$ cat src/rtl/split_mem_dm.sv
// split_mem_dm: stopwatch display manager with a circular multi-lap split memory.
// Shows the live time, the last split (blinking) or any stored split (review),
// and drives one {en, bcd[3:0], dp} word per digit to the seven-segment driver.
// Optional build macro SPLIT_LZB_EN enables leading-zero blanking of the display.
module split_mem_dm #(
   parameter int                DIGITS       = 8,
   parameter int                DEPTH        = 4,
   parameter int                BLINK_CYCLES = 50000000,
   parameter logic [DIGITS-1:0] DP_MASK      = DIGITS'(8'b01010100)
) (
   input  logic                       clk,
   input  logic                       rst,
   input  logic [DIGITS*4-1:0]        live_bcd,
   input  logic                       split_p,
   input  logic                       resume_p,
   input  logic                       browse_p,
   input  logic                       clear_p,
   output logic [DIGITS*6-1:0]        seg_data,
   output logic [1:0]                 mode,
   output logic [$clog2(DEPTH+1)-1:0] count,
   output logic [$clog2(DEPTH)-1:0]   view_idx,
   output logic                       full
);

   localparam int CW = $clog2(DEPTH + 1);
   localparam int PW = $clog2(DEPTH);
   localparam int BW = (BLINK_CYCLES > 1) ? $clog2(BLINK_CYCLES) : 1;

   localparam logic [1:0]    ST_LIVE   = 2'd0;
   localparam logic [1:0]    ST_HOLD   = 2'd1;
   localparam logic [1:0]    ST_REVIEW = 2'd2;

   localparam logic [CW-1:0] CNT_ONE   = CW'(1);
   localparam logic [CW-1:0] CNT_FULL  = CW'(DEPTH);
   localparam logic [PW-1:0] PTR_ONE   = PW'(1);
   localparam logic [BW-1:0] BLINK_ONE = BW'(1);
   localparam logic [BW-1:0] BLINK_MAX = BW'(BLINK_CYCLES - 1);

   logic [1:0]          state_q,  state_d;
   logic [CW-1:0]       count_q,  count_d;
   logic [PW-1:0]       wr_ptr_q, wr_ptr_d;
   logic [PW-1:0]       view_q,   view_d;
   logic                light_q,  light_d;
   logic [BW-1:0]       blink_q,  blink_d;
   logic [DIGITS*4-1:0] mem_q [DEPTH];
   logic                mem_we_s;
   logic [PW-1:0]       oldest_s;
   logic [PW-1:0]       newest_s;
   logic [DIGITS*4-1:0] src_s;
   logic [3:0]          digit_s;
   logic                en_s;
   logic                dp_s;
`ifdef SPLIT_LZB_EN
   logic                blank_s;
`endif

   // With a full memory count[PW-1:0] is zero, so oldest collapses to wr_ptr.
   assign oldest_s = wr_ptr_q - count_q[PW-1:0];
   assign newest_s = wr_ptr_q - PTR_ONE;

   // Next-state logic: event priority clear > resume > split > browse, else blink.
   always_comb begin
      state_d  = state_q;
      count_d  = count_q;
      wr_ptr_d = wr_ptr_q;
      view_d   = view_q;
      light_d  = light_q;
      blink_d  = blink_q;
      mem_we_s = 1'b0;
      if (clear_p) begin
         state_d  = ST_LIVE;
         count_d  = '0;
         wr_ptr_d = '0;
         view_d   = '0;
         light_d  = 1'b1;
         blink_d  = '0;
      end else if (resume_p) begin
         // Resume in LIVE is a no-op; it still swallows lower-priority pulses.
         state_d = ST_LIVE;
         light_d = 1'b1;
         blink_d = '0;
      end else if (split_p) begin
         mem_we_s = 1'b1;
         view_d   = wr_ptr_q;
         wr_ptr_d = wr_ptr_q + PTR_ONE;
         if (count_q == CNT_FULL) begin
            count_d = count_q;
         end else begin
            count_d = count_q + CNT_ONE;
         end
         state_d = ST_HOLD;
         light_d = 1'b1;
         blink_d = '0;
      end else if (browse_p && (count_q != '0)) begin
         if ((state_q == ST_REVIEW) && (view_q != newest_s)) begin
            view_d = view_q + PTR_ONE;
         end else begin
            view_d = oldest_s;
         end
         state_d = ST_REVIEW;
         light_d = 1'b1;
         blink_d = '0;
      end else if (state_q == ST_HOLD) begin
         if (blink_q == BLINK_MAX) begin
            blink_d = '0;
            light_d = ~light_q;
         end else begin
            blink_d = blink_q + BLINK_ONE;
         end
      end else begin
         light_d = 1'b1;
         blink_d = '0;
      end
   end

   // Control state registers with asynchronous reset.
   always_ff @(posedge clk or posedge rst) begin
      if (rst) begin
         state_q  <= ST_LIVE;
         count_q  <= '0;
         wr_ptr_q <= '0;
         view_q   <= '0;
         light_q  <= 1'b1;
         blink_q  <= '0;
      end else begin
         state_q  <= state_d;
         count_q  <= count_d;
         wr_ptr_q <= wr_ptr_d;
         view_q   <= view_d;
         light_q  <= light_d;
         blink_q  <= blink_d;
      end
   end

   // Split memory: captures the live time at the write pointer on a split.
   always_ff @(posedge clk or posedge rst) begin
      if (rst) begin
         for (int k = 0; k < DEPTH; k++) begin
            mem_q[k] <= '0;
         end
      end else if (mem_we_s) begin
         mem_q[wr_ptr_q] <= live_bcd;
      end
   end

   // Display formatting: select source, apply light, optional blanking and dp pattern.
   always_comb begin
      seg_data = '0;
      digit_s  = 4'h0;
      en_s     = 1'b0;
      dp_s     = 1'b0;
`ifdef SPLIT_LZB_EN
      blank_s  = 1'b1;
`endif
      if (state_q == ST_LIVE) begin
         src_s = live_bcd;
      end else begin
         src_s = mem_q[view_q];
      end
      for (int i = DIGITS - 1; i >= 0; i--) begin
         digit_s = src_s[4*i +: 4];
         en_s    = light_q;
`ifdef SPLIT_LZB_EN
         // Blank leading zeros from the top; digit 0 always stays lit.
         if ((i != 0) && blank_s && (digit_s == 4'h0)) begin
            en_s = 1'b0;
         end else begin
            blank_s = 1'b0;
         end
`endif
         // Top-digit dp doubles as the review-mode marker.
         if ((state_q == ST_REVIEW) && (i == DIGITS - 1)) begin
            dp_s = 1'b1;
         end else begin
            dp_s = DP_MASK[i];
         end
         seg_data[6*i +: 6] = {en_s, digit_s, dp_s};
      end
   end

   assign mode     = state_q;
   assign count    = count_q;
   assign view_idx = view_q;
   assign full     = (count_q == CNT_FULL);

endmodule

$ cat config.mk
export PLATFORM = ihp-sg13g2
export DESIGN_NAME = split_mem_dm
export DESIGN_NICKNAME = d
export VERILOG_FILES = /design/src/rtl/split_mem_dm.sv
export SDC_FILE = /design/constraint.sdc
export NUM_CORES = 1
export LEC_CHECK = 0
export ABC_CLOCK_PERIOD_IN_PS = 2800
export BUFFER_PORTS_ARGS = -buffer_cell sg13g2_buf_2
export CAP_MARGIN = 20
export CORE_ASPECT_RATIO = 0.7
export CORE_MARGIN = 25
export CORE_UTILIZATION = 53
export DETAILED_ROUTE_END_ITERATION = 10
export PLACE_DENSITY = 0.82
export SLEW_MARGIN = 20
export SYNTH_ARGS = -nofsm -noshare
export SYNTH_HDL_FRONTEND = slang
export SYNTH_SLANG_ARGS = --single-unit
$ cat constraint.sdc
create_clock -name clk -period 2.8 [get_ports clk]
set_input_delay 0.14 -clock clk [delete_from_list [all_inputs] [get_ports clk]]
set_output_delay 0.14 -clock clk [all_outputs]
set_load 0.1 [all_outputs]
==> flow_metrics.tcl, run 1 <==
set metrics [dict create \
    crit_fanout 8 \
    dr.first_iter.drc_count 357 \
    tns_ns 0 \
    coreArea_um2 26850 \
    reg2reg_slack_ns 1.20 \
    hp-class "input port to async pin" \
    reg2reg_depth 6 \
    cap_violations 0 \
    startpoint_type "register" \
    synth_flop_cell "dfrbpq_1" \
    clkSinkCount 164 \
    hpwl_mm 19.91 \
    grt_max_degree 17 \
    slew_headroom_pct 71.69 \
    clkLatencyLatePin_ns 0.37 \
    path_delay_family "buffers and inverters" \
    vdd_ir_drop_max_mv 7.686 \
    tightestPinTransition_ns 0.7100 \
    grt_usage_pct 7.791 \
    rsz0062_at_grt "false" \
    num_antenna_cells 0 \
    synth_cell_types 34 \
    pre_cts_ws_ns 1.055 \
    crit_cells 5 \
    syn_avg_cell_area_um2 24.08 \
    clock-skew-final_ns 0.01062 \
    nWellTaps 0 \
    fmax_mhz 478.0 \
    die_h_um 188.7 \
    portBuffers 86 \
    cts_root_buffer "buf_8" \
    ant_nets 0 \
    gr-total-overflow 0 \
    setup_slack_ns 0.7077 \
    min_period_ns 2.092 \
    fin_util_pct 65.34 \
    clkTransAtPathRegs_ns 0.03 \
    die_w_um 248.2 \
    drv_fanout 1 \
    cts-htree-levels 5 \
    nets 840 \
    postSynthCellCount 605 \
    min_period_over_period_pct 74.72 \
    area_growth_pct 20.40 \
    syn-cell-area_um2 14570 \
    hold-worst-slack_ns 0.03809 \
    end_kind "output pin" \
    avgViaCountPerCell 6.794 \
    critPathRequiredTime_ns 2.66 \
    grt_pass1_vias 6009 \
    post_cts_resize_count 0 \
    crit_buf_inv 3 \
    place.gp.congestion 0.5158 \
    slowest_stage "nor2_1" \
    start_util_pct 54.26 \
    antenna_found_initial 0 \
    outcome "finished with violations" \
    drv_slew 0 \
    pin_count 94 \
    ys_seq_area_share_pct 55.15 \
    r2r_end "blink_q[14]" \
    drive_above_1_share_pct 18.78 \
    first_pass_iters 4 \
    leakage_nw 736.7 \
    arrival_ns 1.95 \
    cts_made_buffers 49 \
    max_stage_delay_ns 0.48 \
    die_area_um2 46830 \
    startpoint "mode[0]" \
    cts_tree "done" \
    failed_checks "max-fanout violations" \
    finalHoldViolations 0 \
    path_class "register to output pin" \
    n_fill_cell 1123 \
    postRouteWirelength_mm 27.35 \
    crit_top_cell "buf_1" \
    p_per_area_nw_per_um2 399.9 \
    worstPathCellList "nor2_1 -> buf_1 -> buf_1 -> mux2_1 -> buf_2" \
    ys_seq_elements 164 \
    synth_warnings 1 \
    wire_per_inst_um 34.01 \
    drcViolationCount 0 \
    grt_pass1_wl_mm 42.93 \
    rows 36 \
    r2r-start "blink_q[0]" \
    cts_max_path_buffers 3 \
    setup_viol 0 \
    cp-endpoint "seg_data[21]" \
    num_vias 5462 \
]
[timing repair]
item,CTS,global route
setup buffers,0,0
hold endpoints to repair,111,0
hold buffers,34,0
[cell type report]
cell class / count / area, um^2 / area share (%)
clock buffers: 49 / 1504 / 8.576
inverters: 12 / 67.13 / 0.3827
repair buffers: 199 / 1916 / 10.92
tie cells: 7 / 50.80 / 0.2896
clock inverters: 4 / 21.77 / 0.1241
flip-flops and latches: 164 / 8034 / 45.81
multi-input cells: 369 / 5946 / 33.90
[Yosys cell counts (2+ instances only)]
| master | instances | area (um^2) |
|---|---|---|
| inv_1 | 12 | 65.32 |
| or3_1 | 4 | 50.80 |
| buf_1 | 34 | 246.8 |
| nor2b_1 | 8 | 72.58 |
| nor3_1 | 9 | 81.65 |
| and2_1 | 2 | 18.14 |
| nor2_1 | 29 | 210.5 |
| nand2_1 | 17 | 123.4 |
| o21ai_1 | 9 | 81.65 |
| a221oi_1 | 3 | 43.55 |
| nand4_1 | 12 | 130.6 |
| mux2_1 | 161 | 2921 |
| mux4_1 | 32 | 1219 |
| nor2_2 | 10 | 108.9 |
| or3_2 | 2 | 29.03 |
| a21oi_1 | 10 | 90.72 |
| buf_2 | 21 | 190.5 |
| nor4_1 | 7 | 76.20 |
| dfrbpq_1 | 164 | 8034 |
| xnor2_1 | 17 | 246.8 |
| a22oi_1 | 2 | 21.70 |
| nand2b_1 | 2 | 18.14 |
| nand3_1 | 11 | 99.79 |
| or2_1 | 3 | 27.22 |
| xor2_1 | 10 | 145.2 |
| and4_1 | 4 | 58.06 |
| buf_8 | 3 | 70.76 |
[placed cells by master, fill, tap and decap left out, drive strengths merged]
master       count
a21o             1
a21oi           10
a221oi           3
a22oi            2
and2             2
and4             4
buf            214
dfrbpq         164
dlygate4sd3     34
inv             16
mux2           161
mux4            32
nand2           17
nand2b           3
nand3           11
nand3b           1
nand4           12
nor2            39
nor2b            8
nor3            10
nor4             7
o21ai            9
or2              3
or3              6
or4              1
tiehi            3
tielo            4
xnor2           17
xor2            10
[worst min-delay path by stage]
stage | endpoint | cells past startpoint | slack, ns
after detailed placement | mem_q[16] | 1 | 0.31
after floorplan | mode[1] | 2 | 0.27
final | mem_q[121] | 2 | 0.04
after global placement | blink_q[0] | 1 | 0.29
after CTS | mem_q[121] | 2 | 0.02
after global routing | mem_q[121] | 2 | 0.01
[cell families after synthesis]
logic type | Yosys count | share of synthesized area, %
multiplexers | 193 | 28.42
flip-flops | 164 | 55.15
AND/OR/NAND/NOR | 124 | 7.984
buffers and inverters | 70 | 3.936
XOR/XNOR | 27 | 2.690
AO/OA/AOI/OAI | 25 | 1.718
other | 2 | 0.09964
[metal layers]
metal   GRT usage, %  routed length, um
Metal5             0                  0
Metal4             0                645
Metal3         12.25              11990
Metal2         19.68              14710
[state kept, by name, summed over array words and instances, names as in the netlist]
name	flops
wr_ptr_q	2
mem_q	128
en_s	1
view_idx	2
blink_q	26
count	3
mode	2
[power breakdown]
group	internal, W	switching (W)
combinational	0.000379	0.000407
clock	0.00170	0.000781
sequential	0.00362	0.000127
total	0.00570	0.00132
[metrics by stage]
step                area (um^2)  power (W)  instances
finish                    17540   0.007013        804
floorplan                 14610   0.004339        610
detailed placement        15460   0.004521        717
global placement          15460   0.004486        717
CTS                       17540   0.007025        804
global route              17540   0.007208        804
Note: power is estimated with default switching activity, not from simulation.
==> run 2: changes to the inputs <==
- ABC_CLOCK_PERIOD_IN_PS: 2800 -> 2000
- CORE_UTILIZATION: 53 -> 58
- PLACE_DENSITY: 0.82 -> 0.86
- clock period: 2.8 -> 2 ns (I/O delays scaled with it)
==> run 2 against run 1 <==
The run still ends with max-fanout violations unresolved; critical path depth did not move; largest power group unchanged; hold slack improved by 0.24 ns; die area fell by 6.6%.
==> flow_metrics.tcl, run 2 (same netlist as run 1, synthesis figures left out) <==
set metrics [dict create \
    outcome "finished with violations" \
    failed_checks "max-fanout violations" \
    first_pass_iters 4 \
    start_util_pct 60.09 \
    drv_fanout 1 \
    drcViolationCount 0 \
    min_period_ns 1.797 \
    grt_pass1_vias 5950 \
    pin_count 94 \
    slew_headroom_pct 82.45 \
    max_stage_delay_ns 0.39 \
    antenna_found_initial 0 \
    cts_max_path_buffers 3 \
    cts-htree-levels 5 \
    clock-skew-final_ns 0.007585 \
    clkLatencyLatePin_ns 0.37 \
    min_period_over_period_pct 89.84 \
    leakage_nw 572.1 \
    hpwl_mm 20.21 \
    grt_max_degree 17 \
    postCtsSetupRepairBufs 0 \
    worstPathCellList "buf_8 -> buf_1 -> mux4_1 -> mux2_1 -> buf_2" \
    rows 34 \
    crit_fanout 8 \
    cts_root_buffer "buf_8" \
    die_w_um 239.4 \
    layout_commonest_cell "dfrbpq_1" \
    p_per_area_nw_per_um2 556.1 \
    clkTransAtPathRegs_ns 0.03 \
    nWellTaps 0 \
    hp-class "input port to register" \
    cts_made_buffers 49 \
    vdd_ir_drop_max_mv 19.92 \
    cts_tree "done" \
    path_class "register to output pin" \
    n_fill_cell 913 \
    area_growth_pct 21.25 \
    critPathRequiredTime_ns 1.90 \
    avgViaCountPerCell 6.679 \
    tns_ns 0 \
    largest_reg_flops 128 \
    setup_viol 0 \
    post_cts_resize_count 0 \
    final_cell_mix "dfrbpq_1 (164), mux2_1 (161), buf_2 (96), buf_1 (70), dlygate4sd3_1 (39)" \
    wire_per_inst_um 33.99 \
    die_area_um2 43720 \
    gr-total-overflow 0 \
    path_delay_family "buffers and inverters" \
    fmax_mhz 556.6 \
    clkSinkCount 164 \
    finalHoldViolations 0 \
    die_h_um 182.6 \
    rsz0062_at_grt "false" \
    arrival_ns 1.70 \
    tightestPinTransition_ns 0.4400 \
    crit_buf_inv 3 \
    startpoint_type "register" \
    fin_util_pct 72.86 \
    end_kind "output pin" \
    drv_slew 0 \
    portBuffers 86 \
    nets 847 \
    place.gp.congestion 0.5157 \
    hold-worst-slack_ns 0.2761 \
    coreArea_um2 24240 \
    num_antenna_cells 0 \
    num_vias 5417 \
    cap_violations 0 \
    grt_pass1_wl_mm 43.26 \
    dr.first_iter.drc_count 321 \
    ant_nets 0 \
    regMostFlops "mem_q" \
    drive_above_1_share_pct 19.85 \
    postRouteWirelength_mm 27.57 \
    hold_buffers 39 \
    slowest_stage "dfrbpq_1" \
    grt_usage_pct 8.430 \
]
==> run 2: changes by cell type in the layout (fill, tap and decap cells not counted) <==
cell,previous run,this run
buf_4,1,0
buf_2,86,96
buf_1,78,70
dlygate4sd3_1,34,39
buf_8,33,34
==> run 2: metal layers <==
metal	GRT usage, %	vias to the layer above	routed length, um
Metal5	0	-	18
Metal3	13.33	89	12130
Metal1	-	2737	-
Metal2	21.10	2586	14960
Metal4	0.1492	5	453
==> run 2: cell type report <==
class | instances | area (um^2) | area share, %
Multi-Input combinational cell | 369 | 5946 | 33.66
Sequential cell | 164 | 8034 | 45.49
Timing Repair Buffer | 206 | 2039 | 11.55
Clock buffer | 49 | 1504 | 8.516
Tie cell | 7 | 50.80 | 0.2876
Inverter | 12 | 67.13 | 0.3801
Clock inverter | 4 | 21.77 | 0.1233
==> run 2: worst min-delay path, cell delays in order <==
cell           delay (ns)
dlygate4sd3_1        0.35
buf_2                0.11
nor2_1               0.05
==> run 2: worst paths after layout <==
check / from / end / slack (ns) / cells after the start
max in group asynchronous: rst / mem_q[9] / 0.84 / 6
min: clear_p / view_idx[0] / 0.28 / 3
min in group asynchronous: rst / blink_q[17] / 0.39 / 3
max: view_idx[0] / seg_data[32] / 0.20 / 5
max reg2reg: blink_q[0] / blink_q[25] / 0.44 / 6
min reg2reg: mem_q[93] / mem_q[93] / 0.32 / 1
==> run 2: stage by stage <==
step                area [um^2]  setup WS, ns  instances  total power [W]
floorplan                 14610        0.2683        610         0.006075
global placement          15500        0.5444        719         0.006280
detailed placement        15500        0.4630        719         0.006337
CTS                       17660        0.1876        811         0.009829
global route              17660        0.1160        811          0.01010
finish                    17660        0.2032        811         0.009822
==> run 2: report_power, final <==
part / total [W] / switching [W] / internal, W
Sequential: 0.00525 / 0.000177 / 0.00507
Clock: 0.00346 / 0.00109 / 0.00238
Combinational: 0.00111 / 0.000574 / 0.000539
==> run 3: changes to the inputs <==
- CELL_PAD_IN_SITES_DETAIL_PLACEMENT: not set -> 0
- CELL_PAD_IN_SITES_GLOBAL_PLACEMENT: not set -> 1
- CORE_UTILIZATION: 58 -> 50
- CTS_BUF_LIST: not set -> sg13g2_buf_16
==> run 3 against run 2 <==
The flow still finishes with violations (max-fanout violations); register-to-register slack about the same; sequential power barely moved; clock skew is 0.0013 ns higher; first-iteration DRC count decreased by 41%; count of clock-buffer cells in the layout unchanged; final area is 0.35% higher; utilization fell by 11 points; final cell count decreased by 5.1%; flip-flop and latch count did not move; non-clock buffer count is 41 lower; hold slack worse by 0.23 ns; clock power up 40%.
==> flow_metrics.tcl, run 3 (same netlist as run 1, synthesis figures left out) <==
set metrics [dict create \
    fmax_mhz 589.8 \
    antenna_found_initial 0 \
    coreArea_um2 28460 \
    grt_pass1_vias 5804 \
    tns_ns 0 \
    vdd_ir_drop_max_mv 7.750 \
    gr-total-overflow 0 \
    rows 37 \
    drv_slew 0 \
    total_power_w 0.01115 \
    max_stage_delay_ns 0.34 \
    layout_commonest_cell "dfrbpq_1" \
    path_delay_family "buffers and inverters" \
    hp-class "input port to register" \
    grt_usage_pct 7.403 \
    clock-skew-final_ns 0.008866 \
    dp.cells 716 \
    hold-worst-slack_ns 0.04163 \
    worstPathCellList "buf_1 -> mux4_1 -> mux2_1 -> buf_2" \
    cts_max_path_buffers 3 \
    nets 806 \
    critPathRequiredTime_ns 1.90 \
    post_cts_resize_count 0 \
    ant_nets 0 \
    cts_root_buffer "buf_16" \
    cts-htree-levels 5 \
    dr.first_iter.drc_count 190 \
    die_area_um2 48980 \
    wl_metal2_mm 14.31 \
    startpoint_type "register" \
    hpwl_mm 19.96 \
    regMostFlops "mem_q" \
    first_pass_iters 4 \
    rsz0062_at_grt "false" \
    metal4_length_um 373 \
    path_class "register to output pin" \
    crit_buf_inv 2 \
    arrival_ns 1.60 \
    wire_per_inst_um 35.24 \
    leakage_nw 833.8 \
    num_vias 5230 \
    fin_cells 770 \
    pin_count 94 \
    wl_metal3_mm 12.45 \
    slowest_stage "mux4_1" \
    min-delay-start "live_bcd[25]" \
    postCtsSetupRepairBufs 0 \
    final_cell_mix "dfrbpq_1 (164), mux2_1 (161), buf_2 (93), buf_1 (70), buf_16 (49)" \
    min_period_ns 1.695 \
    cts_made_buffers 49 \
    tightestPinTransition_ns 0.4569 \
    cap_violations 0 \
    clkSinkCount 164 \
    postRouteWirelength_mm 27.13 \
    drcViolationCount 0 \
    largest_reg_flops 128 \
    end_kind "output pin" \
    grt_pass1_wl_mm 42.26 \
    p_per_area_nw_per_um2 629.0 \
    place.gp.congestion 0.5279 \
    crit_fanout 8 \
    die_w_um 254.0 \
    setup_viol 0 \
    start_util_pct 51.18 \
    die_h_um 192.8 \
    finalHoldViolations 0 \
    portBuffers 86 \
    clkLatencyLatePin_ns 0.29 \
    nWellTaps 0 \
    failed_checks "max-fanout violations" \
    grt_max_degree 17 \
    startpoint "view_idx[0]" \
    slew_headroom_pct 81.78 \
    area_growth_pct 21.67 \
    drv_fanout 1 \
    avgViaCountPerCell 6.792 \
    num_antenna_cells 0 \
    r2r-start "blink_q[0]" \
    cts_tree "done" \
    outcome "finished with violations" \
    min_period_over_period_pct 84.77 \
    clkTransAtPathRegs_ns 0.02 \
    drive_above_1_share_pct 20.52 \
]
[run 3: changes by cell type in the layout (fill, tap and decap cells not counted)]
cell / delta
buf_8: -34
buf_4: +1
buf_2: -3
buf_16: +33
dlygate4sd3_1: -38
[run 3: what timing repair did]
action,in CTS,in global routing
hold buffers,1,0
endpoints found under the hold margin,3,0
setup endpoints to repair,0,0
[run 3: where the power goes]
| part | total, W | switching [W] | internal, W |
|---|---|---|---|
| Combinational | 0.00107 | 0.000570 | 0.000499 |
| Clock | 0.00483 | 0.00128 | 0.00355 |
| Sequential | 0.00525 | 0.000175 | 0.00508 |
| Total | 0.0111 | 0.00202 | 0.00913 |
[run 3: worst paths after layout]
path / end / slack, ns / cells past startpoint
setup / recovery: seg_data[28] / 0.30 / 4
hold / removal: mem_q[25] / 0.04 / 2
setup reg to reg: blink_q[22] / 0.45 / 6
hold reg to reg: mem_q[90] / 0.32 / 1
max in group asynchronous: mem_q[48] / 1.21 / 5
min in group asynchronous: mem_q[108] / 0.24 / 3
[run 3: worst reg2reg max path: stages, from the launching register on]
cell,delay (ns)
dfrbpq_1,0.22
and4_1,0.27
nand4_1,0.27
or4_1,0.29
nand2b_2,0.10
buf_1,0.20
a21oi_1,0.08
[run 3: cell type report]
cell class              count  area, um^2
flip-flops and latches    164        8034
fillers                  1265       10740
multi-input cells         369        5946
clock inverters             4       21.77
clock buffers              49        2223
repair buffers            165        1383
tie cells                   7       50.80
inverters                  12       67.13
[run 3: layer usage]
metal / GRT usage (%) / part of all wire (%)
Metal2: 18.24 / 53
Metal5: 0 / 0
Metal3: 12.08 / 46
Metal4: 0 / 1.4
[run 3: through the flow]
| stage | util [%] | area, um^2 | worst slack, ns |
|---|---|---|---|
| floorplan | - | 14610 | 0.2683 |
| global placement | 54.33 | 15460 | 0.5471 |
| detailed placement | 54.33 | 15460 | 0.4556 |
| CTS | 62.27 | 17720 | 0.2859 |
| global route | 62.27 | 17720 | 0.2080 |
| finish | 62.27 | 17720 | 0.3046 |
